==> src/rtl/dvi_pkg.sv <==
// Shared DVI constants: TMDS symbol width, channel map, pixel-to-bit clock ratio
// and the default clock-channel symbol.
package dvi_pkg;

  localparam int TMDS_W  = 10;
  localparam int NUM_CH  = 4;
  localparam int DIV     = 5;
  localparam int PHASE_W = 3;

  localparam logic [TMDS_W-1:0] CLK_PATTERN_DEF = 10'b0000011111;

  localparam int CH_B   = 0;
  localparam int CH_G   = 1;
  localparam int CH_R   = 2;
  localparam int CH_CLK = 3;

  localparam logic [PHASE_W-1:0] LAST_PHASE = PHASE_W'(DIV - 1);

endpackage

==> src/rtl/tmds_shift10.sv <==
// One channel of the DDR serializer: 10-bit word register that loads a symbol
// and then shifts out two bits per bit-clock cycle, LSB first.
module tmds_shift10
  import dvi_pkg::*;
(
  input  logic              i_clk,
  input  logic              i_rstn,
  input  logic              i_load,
  input  logic [TMDS_W-1:0] i_word,
  output logic              o_rise,
  output logic              o_fall
);

  logic [TMDS_W-1:0] sr_q;
  logic [TMDS_W-1:0] sr_d;

  always_comb begin
    sr_d = {2'b00, sr_q[TMDS_W-1:2]};
    if (i_load) begin
      sr_d = i_word;
    end
  end

  always_ff @(posedge i_clk or negedge i_rstn) begin
    if (!i_rstn) begin
      sr_q <= '0;
    end else begin
      sr_q <= sr_d;
    end
  end

  // Outputs come straight from the flops so the DDR cells see no logic skew.
  assign o_rise = sr_q[0];
  assign o_fall = sr_q[1];

endmodule

==> src/rtl/tmds_serializer.sv <==
// TMDS 10:1 serializer in the 5x bit-clock domain. A mod-5 phase counter, aligned
// with the pixel-clock divider by the shared reset, times symbol capture and load.
module tmds_serializer
  import dvi_pkg::*;
#(
  parameter int                LOAD_PHASE  = 2,
  parameter logic [TMDS_W-1:0] CLK_PATTERN = CLK_PATTERN_DEF
) (
  input  logic              i_clk,
  input  logic              i_rstn,
  input  logic [TMDS_W-1:0] i_sym0,
  input  logic [TMDS_W-1:0] i_sym1,
  input  logic [TMDS_W-1:0] i_sym2,
  output logic [NUM_CH-1:0] o_rise,
  output logic [NUM_CH-1:0] o_fall,
  output logic              o_load,
  output logic [PHASE_W-1:0] o_phase
);

  // Capture at phase 4 would collide with the load of the same hold registers.
  if (LOAD_PHASE < 0 || LOAD_PHASE > 3) begin : g_bad_load_phase
    $error("tmds_serializer: LOAD_PHASE must be in 0..3");
  end

  localparam logic [PHASE_W-1:0] CAP_PHASE = PHASE_W'(LOAD_PHASE);

  logic [PHASE_W-1:0] phase_q;
  logic [PHASE_W-1:0] phase_d;
  logic               capture;
  logic               load;

  always_comb begin
    phase_d = phase_q + PHASE_W'(1);
    if (phase_q == LAST_PHASE) begin
      phase_d = '0;
    end
  end

  always_ff @(posedge i_clk or negedge i_rstn) begin
    if (!i_rstn) begin
      phase_q <= '0;
    end else begin
      phase_q <= phase_d;
    end
  end

  assign capture = (phase_q == CAP_PHASE);
  assign load    = (phase_q == LAST_PHASE);

  logic [2:0][TMDS_W-1:0] hold_q;
  logic [2:0][TMDS_W-1:0] hold_d;

  always_comb begin
    hold_d = hold_q;
    if (capture) begin
      hold_d = {i_sym2, i_sym1, i_sym0};
    end
  end

  always_ff @(posedge i_clk or negedge i_rstn) begin
    if (!i_rstn) begin
      hold_q <= '0;
    end else begin
      hold_q <= hold_d;
    end
  end

  logic [NUM_CH-1:0][TMDS_W-1:0] words;

  always_comb begin
    words         = '0;
    words[CH_B]   = hold_q[CH_B];
    words[CH_G]   = hold_q[CH_G];
    words[CH_R]   = hold_q[CH_R];
    words[CH_CLK] = CLK_PATTERN;
  end

  for (genvar k = 0; k < NUM_CH; k++) begin : g_ch
    tmds_shift10 u_shift (
      .i_clk  (i_clk),
      .i_rstn (i_rstn),
      .i_load (load),
      .i_word (words[k]),
      .o_rise (o_rise[k]),
      .o_fall (o_fall[k])
    );
  end

  assign o_load  = load;
  assign o_phase = phase_q;

endmodule

==> config.mk <==
export PLATFORM = ihp-sg13g2
export DESIGN_NAME = tmds_serializer
export DESIGN_NICKNAME = d
export VERILOG_FILES = /design/src/rtl/dvi_pkg.sv /design/src/rtl/tmds_shift10.sv /design/src/rtl/tmds_serializer.sv
export SDC_FILE = /design/constraint.sdc
export NUM_CORES = 1
export LEC_CHECK = 0
export ABC_AREA = 0
export BUFFER_PORTS_ARGS = -buffer_cell sg13g2_buf_2
export CAP_MARGIN = 40
export CORE_ASPECT_RATIO = 1.2
export CORE_MARGIN = 20
export CORE_UTILIZATION = 56
export CTS_BUF_LIST = sg13g2_buf_4 sg13g2_buf_8
export DETAILED_ROUTE_END_ITERATION = 7
export GPL_TIMING_DRIVEN = 0
export PLACE_DENSITY = 0.83
export SYNTH_ARGS = -nofsm -noshare
export SYNTH_HDL_FRONTEND = slang
export SYNTH_SLANG_ARGS = --single-unit
==> constraint.sdc <==
create_clock -name i_clk -period 1.35 [get_ports i_clk]
set_input_delay 0.27 -clock i_clk [delete_from_list [all_inputs] [get_ports i_clk]]
set_output_delay 0.27 -clock i_clk [all_outputs]
set_load 0.01 [all_outputs]
==> results of run 1 <==
==> cell type report <==
| type | instances | share of cell area [%] |
|---|---|---|
| Inverter | 2 | 0.195 |
| Clock buffer | 17 | 7.03 |
| Buffer | 15 | 3.22 |
| Sequential cell | 66 | 58.0 |
| Timing Repair Buffer | 63 | 9.66 |
| Multi-Input combinational cell | 69 | 20.6 |
| Clock inverter | 14 | 1.37 |
==> routing by layer <==
layer	wire length, um	up-vias	part of all wire (%)	GRT usage [%]
Metal3	2790	15	41	8.36
Metal5	0	-	0	0
Metal4	116	0	1.7	0
Metal2	3940	617	57	16.7
Metal1	-	752	-	-
==> critical path, cell delays in order, from the launching register on <==
cell      delay [ps]
dfrbpq_1         250
inv_1             60
nor3_2           140
buf_8            120
buf_2             80
==> layout by cell type, fill, tap and decap left out <==
cell      synthesis  routed
nor3_2            2       2
xor2_1            1       1
o21ai_1           1       1
buf_8             4      20
mux2_1           51      51
and2_1            6       6
nand3_1           1       1
buf_2             3      48
a21oi_1           1       1
inv_1             2      16
mux2_2            3       3
xnor2_1           1       1
buf_1             8      26
buf_4             0       1
dfrbpq_1         66      66
or2_1             2       2
==> registers in the layout, indices dropped and copies added, names as in the netlist <==
register / flops
o_phase: 3
g_ch.u_shift.sr_q: 33
hold_q: 30
==> stage by stage <==
step                      std cells  instance area, um2  util (%)
after global placement          195                4960      64.0
final                           246                5580      71.9
after floorplan                 152                4570         -
after detailed placement        212                5080      65.5
after CTS                       246                5580      71.9
after global routing            246                5580      71.9
==> cells by family (layout without fill, tap and decap cells) <==
kind of cell / Yosys count / count (layout)
buf+inv: 17 / 111
xor+xnor: 2 / 2
flops: 66 / 66
mux: 54 / 54
simple gates: 11 / 11
compound gates: 2 / 2
==> timing repair <==
item	in CTS	in global routing
gates resized for setup	0	1
endpoints found under the setup margin	1	2
pin swaps	1	1
setup buffers	3	0
endpoints found under the hold margin	0	0
==> power by group through the flow <==
| stage | sequential [mW] | clock (mW) | combinational [mW] |
|---|---|---|---|
| floorplan | 2.71 | 0 | 0.0488 |
| global placement | 2.71 | 0 | 0.108 |
| detailed placement | 2.71 | 0 | 0.122 |
| CTS | 2.69 | 1.49 | 0.123 |
| global route | 2.69 | 1.57 | 0.132 |
| finish | 2.69 | 1.47 | 0.121 |
==> worst paths after layout <==
path                            start                 endpoint  slack [ps]  cells after the start
setup / recovery           o_phase[2]                   o_load         100                      4
hold / removal              i_sym0[4]                hold_q[4]         130                      2
setup reg to reg           o_phase[2]  g_ch[2].u_shift.sr_q[2]         100                      6
hold reg to reg            hold_q[28]  g_ch[2].u_shift.sr_q[8]         270                      1
max in group asynchronous      i_rstn  g_ch[0].u_shift.sr_q[3]         390                      5
min in group asynchronous      i_rstn               hold_q[28]         250                      2
==> qor.txt, run 1 <==
failing checks: max-fanout violations
wirelength, routed: 6.85 mm
Mapped Area: 4570 um2
die width: 122 um
initial antenna violation count: 0
max-fanout violation count: 1
die area: 17000 um2
xor and xnor area share after synthesis: 0.635%
DRC viols: 0
worst-path maximum fanout: 6
pin slew with the least headroom to its limit: 245 ps
area growth from synthesis to layout: 22.0%
max frequency: 798 MHz
initial core utilization: 58.9%
tap cells: 0
kind of critical path: flop to output pin
FF+latch count, synth: 66
htree depth: 4
fin worst setup slack: 97.2 ps
CTS Hold Bufs: 0
Sink Count: 66
Core Rows: 25
Crit path arrival time: 980 ps
DP Worst Slack: 39.0 ps
switching part of the total: 14.4%
fin. max-slew vios: 0
Final TNS setup: 0 ps
drt pass-1 iters: 4
clock power share: 34.4%
area share of the largest cell type after synthesis: 70.7%
Sw Pwr: 0.615 mW
Mapped Avg Cell Area: 30.1 um2
CTS tree: done
ANT cells: 0
Final Setup Violations: 0
max_cap viols: 0
RSZ-0062 raised after global routing: no
Static Leak: 184 nW
Remaining Overflow, GRT: 0
Vert. Die Dim: 139 um
DR iter-0 viols: 88
Comb pwr share: 2.8%
Filler cells: 309
wire length per cell: 27.8 um
Worst setup EP type: output pin
Reg power frac: 62.8%
most common library cells after synthesis: dfrbpq_1 (66), mux2_1 (51), buf_1 (8)
Worst slew margin: 90.2%
Clk Latency, worst-skew pair: 330 ps
Synth cell types: 15
Seq/Total Area, Yosys: 70.7%
ratio of cells with drive above 1 in the final layout: 30.1%
Yosys Warn Count: 1
Final Cycle Share: 92.8%
run status: finished, violations left
Main synth FF type: dfrbpq_1
mux contribution to synthesized area: 21.6%
GPL Wtd Cong: 0.521
vias per cell: 5.63
core area: 7760 um2
IO buf count: 43
Tot Pwr: 4.28 mW
Via Count: 1384
nets@finish: 266
Layout Skew: 2.86 ps
pin count of the biggest net entering global routing: 17
WP data required: 1080 ps
Max rail drop VDD: 2.84 mV
total CTS buffers: 17
Internal: 3.67 mW
Clock Tree Root: buf_4
Final Hold Fails: 0
PwrDens: 768 nW/um2
Multi-input gate area: 1150 um2
Reg area: 3230 um2
largest family of logic cells by synthesized area: multiplexers
I/O pins: 44
Final ANT Viol Nets: 0
Mapped Nets: 184
simple-gate portion of the synthesized area: 2.50%
GRT Util Overall: 5.98%
largest cells by area after synthesis: dfrbpq_1 (71%), mux2_1 (20%), buf_8 (2.1%)
deepest clock path buffer count: 2
Final min period: 1250 ps
most frequent cell after synthesis: dfrbpq_1
worst hold-check path type: primary input to flop
hold slack: 127 ps
Compound-Gate Fraction of Synth Area: 0.397%
vias in the first global route: 1550
first-pass GRT wire length: 10.7 mm
hpwl dp: 5.14 mm
Synth Instances: 152
Synth area leader: dfrbpq_1
clock transition at the registers of the reported paths: 30 ps
Startpoint Class: flop
Power figures use the tool's default switching activity.
==> inputs of run 2 (changes only) <==
--- a/constraint.sdc
+++ b/constraint.sdc
@@ -3,2 +3,2 @@
 set_output_delay 0.27 -clock i_clk [all_outputs]
-set_load 0.01 [all_outputs]
+set_load 0.05 [all_outputs]
==> qor.txt, run 2 (synthesis results as in run 1) <==
run status: finished, violations left
failing checks: max-fanout violations
Via Count: 1386 (+0.14%)
ANT cells: 0 (unchanged)
IO buf count: 43 (unchanged)
CTS tree: done
Core Rows: 25 (unchanged)
Reg area: 3240 um2 (about the same)
critical path's slowest cell: dfrbpq_2
Worst slew margin: 90.5% (+0.29 points)
clock power share: 34.3% (about the same)
GPL Wtd Cong: 0.521 (unchanged)
total CTS buffers: 17 (unchanged)
Max rail drop VDD: 5.02 mV (+77%)
fin worst setup slack: 92.4 ps (-4.81 ps)
Multi-input gate area: 1150 um2 (unchanged)
vias in the first global route: 1542 (-0.52%)
PwrDens: 772 nW/um2 (+0.50%)
switching part of the total: 14.7% (+0.30 points)
max frequency: 795 MHz (-0.38%)
commonest non-fill, non-tap cells in the layout: dfrbpq_1 (65), mux2_1 (51), buf_2 (48)
wirelength, routed: 6.86 mm (+0.13%)
Inst Count DP: 212 (unchanged)
DP Worst Slack: 39.0 ps (unchanged)
Final TNS setup: 0 ps (unchanged)
most common cell after layout, fill and taps aside: dfrbpq_1
max reg flops: 33 (unchanged)
die width: 122 um (unchanged)
pin count of the biggest net entering global routing: 17 (unchanged)
Filler cells: 309 (unchanged)
Comb pwr share: 3.1% (+0.3 points)
Buf/Inv on CP: 3 (unchanged)
hpwl dp: 5.14 mm (unchanged)
Static Leak: 184 nW (+0.18%)
deepest clock path buffer count: 2 (unchanged)
Final min period: 1260 ps (+4.81 ps)
initial antenna violation count: 0 (unchanged)
wire length per cell: 28.0 um (+0.54%)
Crit path max-delay family: buffers and inverters
fin. max-slew vios: 0 (unchanged)
RSZ-0062 raised after global routing: no
Crit path arrival time: 990 ps (about the same)
initial core utilization: 58.9% (unchanged)
worst-path maximum fanout: 6 (unchanged)
Vert. Die Dim: 139 um (unchanged)
WP data required: 1080 ps (about the same)
Final ANT Viol Nets: 0 (unchanged)
DRC viols: 0 (unchanged)
Largest Register: g_ch.u_shift.sr_q
Clk Latency, worst-skew pair: 330 ps (about the same)
Final Cycle Share: 93.2% (+0.36 points)
CTS Hold Bufs: 0 (unchanged)
pin slew with the least headroom to its limit: 238 ps (-7.24 ps)
vias per cell: 5.66 (+0.55%)
worst hold-check path type: primary input to flop
nets@finish: 265 (-0.38%)
area growth from synthesis to layout: 21.9% (about the same)
first-pass GRT wire length: 10.6 mm (-0.41%)
htree depth: 4 (unchanged)
Remaining Overflow, GRT: 0 (unchanged)
reg-to-reg slack, setup: 160 ps (+60 ps)
fin cells: 245 (-0.41%)
DR iter-0 viols: 92 (+4.5%)
max_cap viols: 0 (unchanged)
max-fanout violation count: 1 (unchanged)
Reg power frac: 62.6% (-0.2 points)
ratio of cells with drive above 1 in the final layout: 30.6% (+0.53 points)
tap cells: 0 (unchanged)
Final Hold Fails: 0 (unchanged)
Clock Tree Root: buf_4
sequence of cells on the critical path: inv_1 -> nor3_2 -> buf_8 -> buf_2
kind of critical path: flop to output pin
Layout Skew: 3.70 ps (+0.843 ps)
clock transition at the registers of the reported paths: 30 ps (about the same)
core area: 7760 um2 (unchanged)
Final Setup Violations: 0 (unchanged)
drt pass-1 iters: 4 (unchanged)
GRT Util Overall: 5.97% (-0.018 points)
Worst setup EP type: output pin
die area: 17000 um2 (unchanged)
Startpoint Class: flop
crit-path max cell delay: 220 ps (-30 ps)
Sink Count: 66 (unchanged)
Internal: 3.67 mW (about the same)
Sw Pwr: 0.630 mW (+2.5%)
I/O pins: 44 (unchanged)
-- run 2: cell count changes in the layout (fill, tap and decap cells not counted) --
cell,change
dfrbpq_2,+1
buf_1,-1
dfrbpq_1,-1
-- run 2: power by group through the flow --
stage / Combinational [mW] / Clock, mW / Sequential, mW
floorplan: 0.0617 / 0 / 2.71
global placement: 0.121 / 0 / 2.71
detailed placement: 0.135 / 0 / 2.71
CTS: 0.136 / 1.49 / 2.69
global route: 0.145 / 1.57 / 2.69
finish: 0.134 / 1.48 / 2.69
-- run 2: per-layer routing --
metal | global-route usage (%) | wire (um) | vias to the layer above
Metal1 | - | - | 748
Metal2 | 16.6 | 3920 | 625
Metal3 | 8.38 | 2830 | 13
Metal4 | 0 | 105 | 0
Metal5 | 0 | 0 | -
-- run 2: path summary, 6_finish.rpt --
kind,from,depth (start not counted),to
worst min register to register,hold_q[28],1,g_ch[2].u_shift.sr_q[8]
min in group asynchronous,i_rstn,2,hold_q[28]
worst min-delay path,i_sym0[4],2,hold_q[4]
worst max-delay path,o_phase[2],4,o_load
worst max register to register,o_phase[1],5,hold_q[16]
max in group asynchronous,i_rstn,5,g_ch[0].u_shift.sr_q[3]
-- run 2: layout make-up --
| cell class | instances | area share [%] |
|---|---|---|
| Inverter | 2 | 0.195 |
| Clock inverter | 14 | 1.37 |
| Multi-Input combinational cell | 69 | 20.6 |
| Clock buffer | 17 | 7.03 |
| Timing Repair Buffer | 62 | 9.54 |
| Buffer | 15 | 3.22 |
| Sequential cell | 66 | 58.1 |
-- run 2: worst register-to-register path: cells and delay by family, from the launching register on --
kind,cells,stage delay [ps]
buffers and inverters,3,480
muxes,1,220
DFF,1,220
and+or+nand+nor,1,150
-- run 2: what timing repair did --
item | 4_1_cts | 5_1_grt
setup buffers | 2 | 0
endpoints found under the setup margin | 1 | 17
pin swaps | 1 | 0
gates resized for setup | 0 | 3
-- run 2: through the flow --
stage	area, um2	utilization, %	total power [mW]	hold slack (ps)
2_1_floorplan	4570	-	2.77	254
3_3_place_gp	4960	64.0	2.83	262
3_5_place_dp	5080	65.5	2.85	267
4_1_cts	5570	71.8	4.31	118
5_1_grt	5570	71.8	4.41	107
6_report	5570	71.8	4.30	126
==> inputs of run 3 (changes only) <==
CELL_PAD_IN_SITES_DETAIL_PLACEMENT = 0   (was default)
CELL_PAD_IN_SITES_GLOBAL_PLACEMENT = 1   (was default)
CORE_UTILIZATION = 49   (was 56)
PLACE_DENSITY = default   (was 0.83)
PLACE_DENSITY_LB_ADDON = 0.1   (was default)
==> qor.txt, run 3 (synthesis results as in run 1) <==
run status: finished, violations left
failing checks: max-fanout violations
max frequency: 781 MHz (-1.8%)
Startpoint Class: flop
total CTS buffers: 17 (unchanged)
GRT Util Overall: 5.60% (-0.37 points)
initial core utilization: 51.0% (-7.9 points)
Final Hold Fails: 0 (unchanged)
PwrDens: 771 nW/um2 (about the same)
htree depth: 4 (unchanged)
kind of critical path: flop to output pin
Final Cycle Share: 94.9% (+1.7 points)
R2R depth: 6 (+1)
max_cap viols: 0 (unchanged)
initial antenna violation count: 0 (unchanged)
Sink Count: 66 (unchanged)
post-layout util: 62.1% (-9.7 points)
DRC viols: 0 (unchanged)
pin slew with the least headroom to its limit: 278 ps (+39.7 ps)
die width: 128 um (+4.7%)
CTS Hold Bufs: 0 (unchanged)
DR iter-0 viols: 57 (-38%)
Largest Register: g_ch.u_shift.sr_q
Vert. Die Dim: 146 um (+4.9%)
Core Rows: 27 (+8.0%)
Final min period: 1280 ps (+22.9 ps)
RSZ-0062 raised after global routing: no
GPL Wtd Cong: 0.508 (-2.5%)
drt pass-1 iters: 2 (-2)
Max rail drop VDD: 3.15 mV (-37%)
worst r2r src: o_phase[2]
clock transition at the registers of the reported paths: 30 ps (about the same)
R2R Path End: g_ch[1].u_shift.sr_q[3]
wire length per cell: 28.2 um (+0.66%)
most common cell after layout, fill and taps aside: dfrbpq_1
Final Setup Violations: 0 (unchanged)
worst hold-check path type: primary input to flop
Via Count: 1347 (-2.8%)
Worst slew margin: 88.9% (-1.6 points)
Clk Latency, worst-skew pair: 330 ps (about the same)
wirelength, routed: 6.90 mm (+0.66%)
hpwl dp: 5.05 mm (-1.9%)
Layout Skew: 3.41 ps (-0.290 ps)
WP data required: 1080 ps (about the same)
fin. max-slew vios: 0 (unchanged)
Remaining Overflow, GRT: 0 (unchanged)
tap cells: 0 (unchanged)
Crit path arrival time: 1010 ps (+20 ps)
Worst setup EP type: output pin
vias in the first global route: 1541 (-0.065%)
DP Worst Slack: 12.1 ps (-26.9 ps)
fin worst setup slack: 69.5 ps (-22.9 ps)
area growth from synthesis to layout: 21.8% (about the same)
Final ANT Viol Nets: 0 (unchanged)
reg-to-reg slack, setup: 90 ps (-70 ps)
max-fanout violation count: 1 (unchanged)
CP Launch Point: o_phase[2]
IO buf count: 43 (unchanged)
Placement Cell Area: 5080 um2 (unchanged)
Clock Tree Root: buf_4
ANT cells: 0 (unchanged)
pin count of the biggest net entering global routing: 17 (unchanged)
CTS tree: done
Final TNS setup: 0 ps (unchanged)
Tot Pwr: 4.30 mW (-0.11%)
final instance area: 5570 um2 (about the same)
vias per cell: 5.50 (-2.8%)
die area: 18700 um2 (+9.8%)
first-pass GRT wire length: 10.8 mm (+1.8%)
max reg flops: 33 (unchanged)
commonest non-fill, non-tap cells in the layout: dfrbpq_1 (66), mux2_1 (51), buf_2 (47)
Static Leak: 253 nW (+37%)
ratio of cells with drive above 1 in the final layout: 29.8% (-0.82 points)
nets@finish: 265 (unchanged)
Min-Delay Path Depth: 2 (unchanged)
CP Capture Point: o_load
fin cells: 245 (unchanged)
worst-path maximum fanout: 6 (unchanged)
I/O pins: 44 (unchanged)
hold slack: 129 ps (+3.10 ps)
deepest clock path buffer count: 2 (unchanged)
Inst Count DP: 212 (unchanged)
core area: 8960 um2 (+16%)
run 3: worst min-delay path by stage:
stage,start,endpoint
4_1_cts,i_sym0[5],hold_q[5]
3_3_place_gp,hold_q[29],g_ch[2].u_shift.sr_q[9]
5_1_grt,i_sym0[5],hold_q[5]
2_1_floorplan,hold_q[8],g_ch[0].u_shift.sr_q[8]
6_report,i_sym0[5],hold_q[5]
3_5_place_dp,hold_q[29],g_ch[2].u_shift.sr_q[9]
run 3: worst max-delay path, stage by stage, from the launching register on:
cell and delay (ps):
dfrbpq_1 240, inv_1 60, nor3_2 130, buf_8 110, buf_2 140
run 3: repair_timing:
item | 4_1_cts | 5_1_grt
setup buffers | 2 | 0
pin swaps | 1 | 0
resized for setup | 0 | 1
endpoints found under the setup margin | 2 | 3
run 3: final cells by class:
type | instances | area [um2]
Fill cell | 445 | 3400
Clock buffer | 17 | 392
Inverter | 2 | 10.9
Sequential cell | 66 | 3230
Buffer | 15 | 180
Timing Repair Buffer | 62 | 530
Clock inverter | 14 | 76.2
Multi-Input combinational cell | 69 | 1150
run 3: metal layers:
metal	track usage, %	vias up	wire length (um)
Metal1	-	750	-
Metal3	8.87	4	2990
Metal2	14.0	593	3900
Metal5	0	-	0
Metal4	0	0	14
run 3: where the power goes:
group	switching (mW)	total, mW	internal [mW]
Clock	0.551	1.47	0.923
Sequential	0.0151	2.69	2.67
Combinational	0.0611	0.134	0.0726
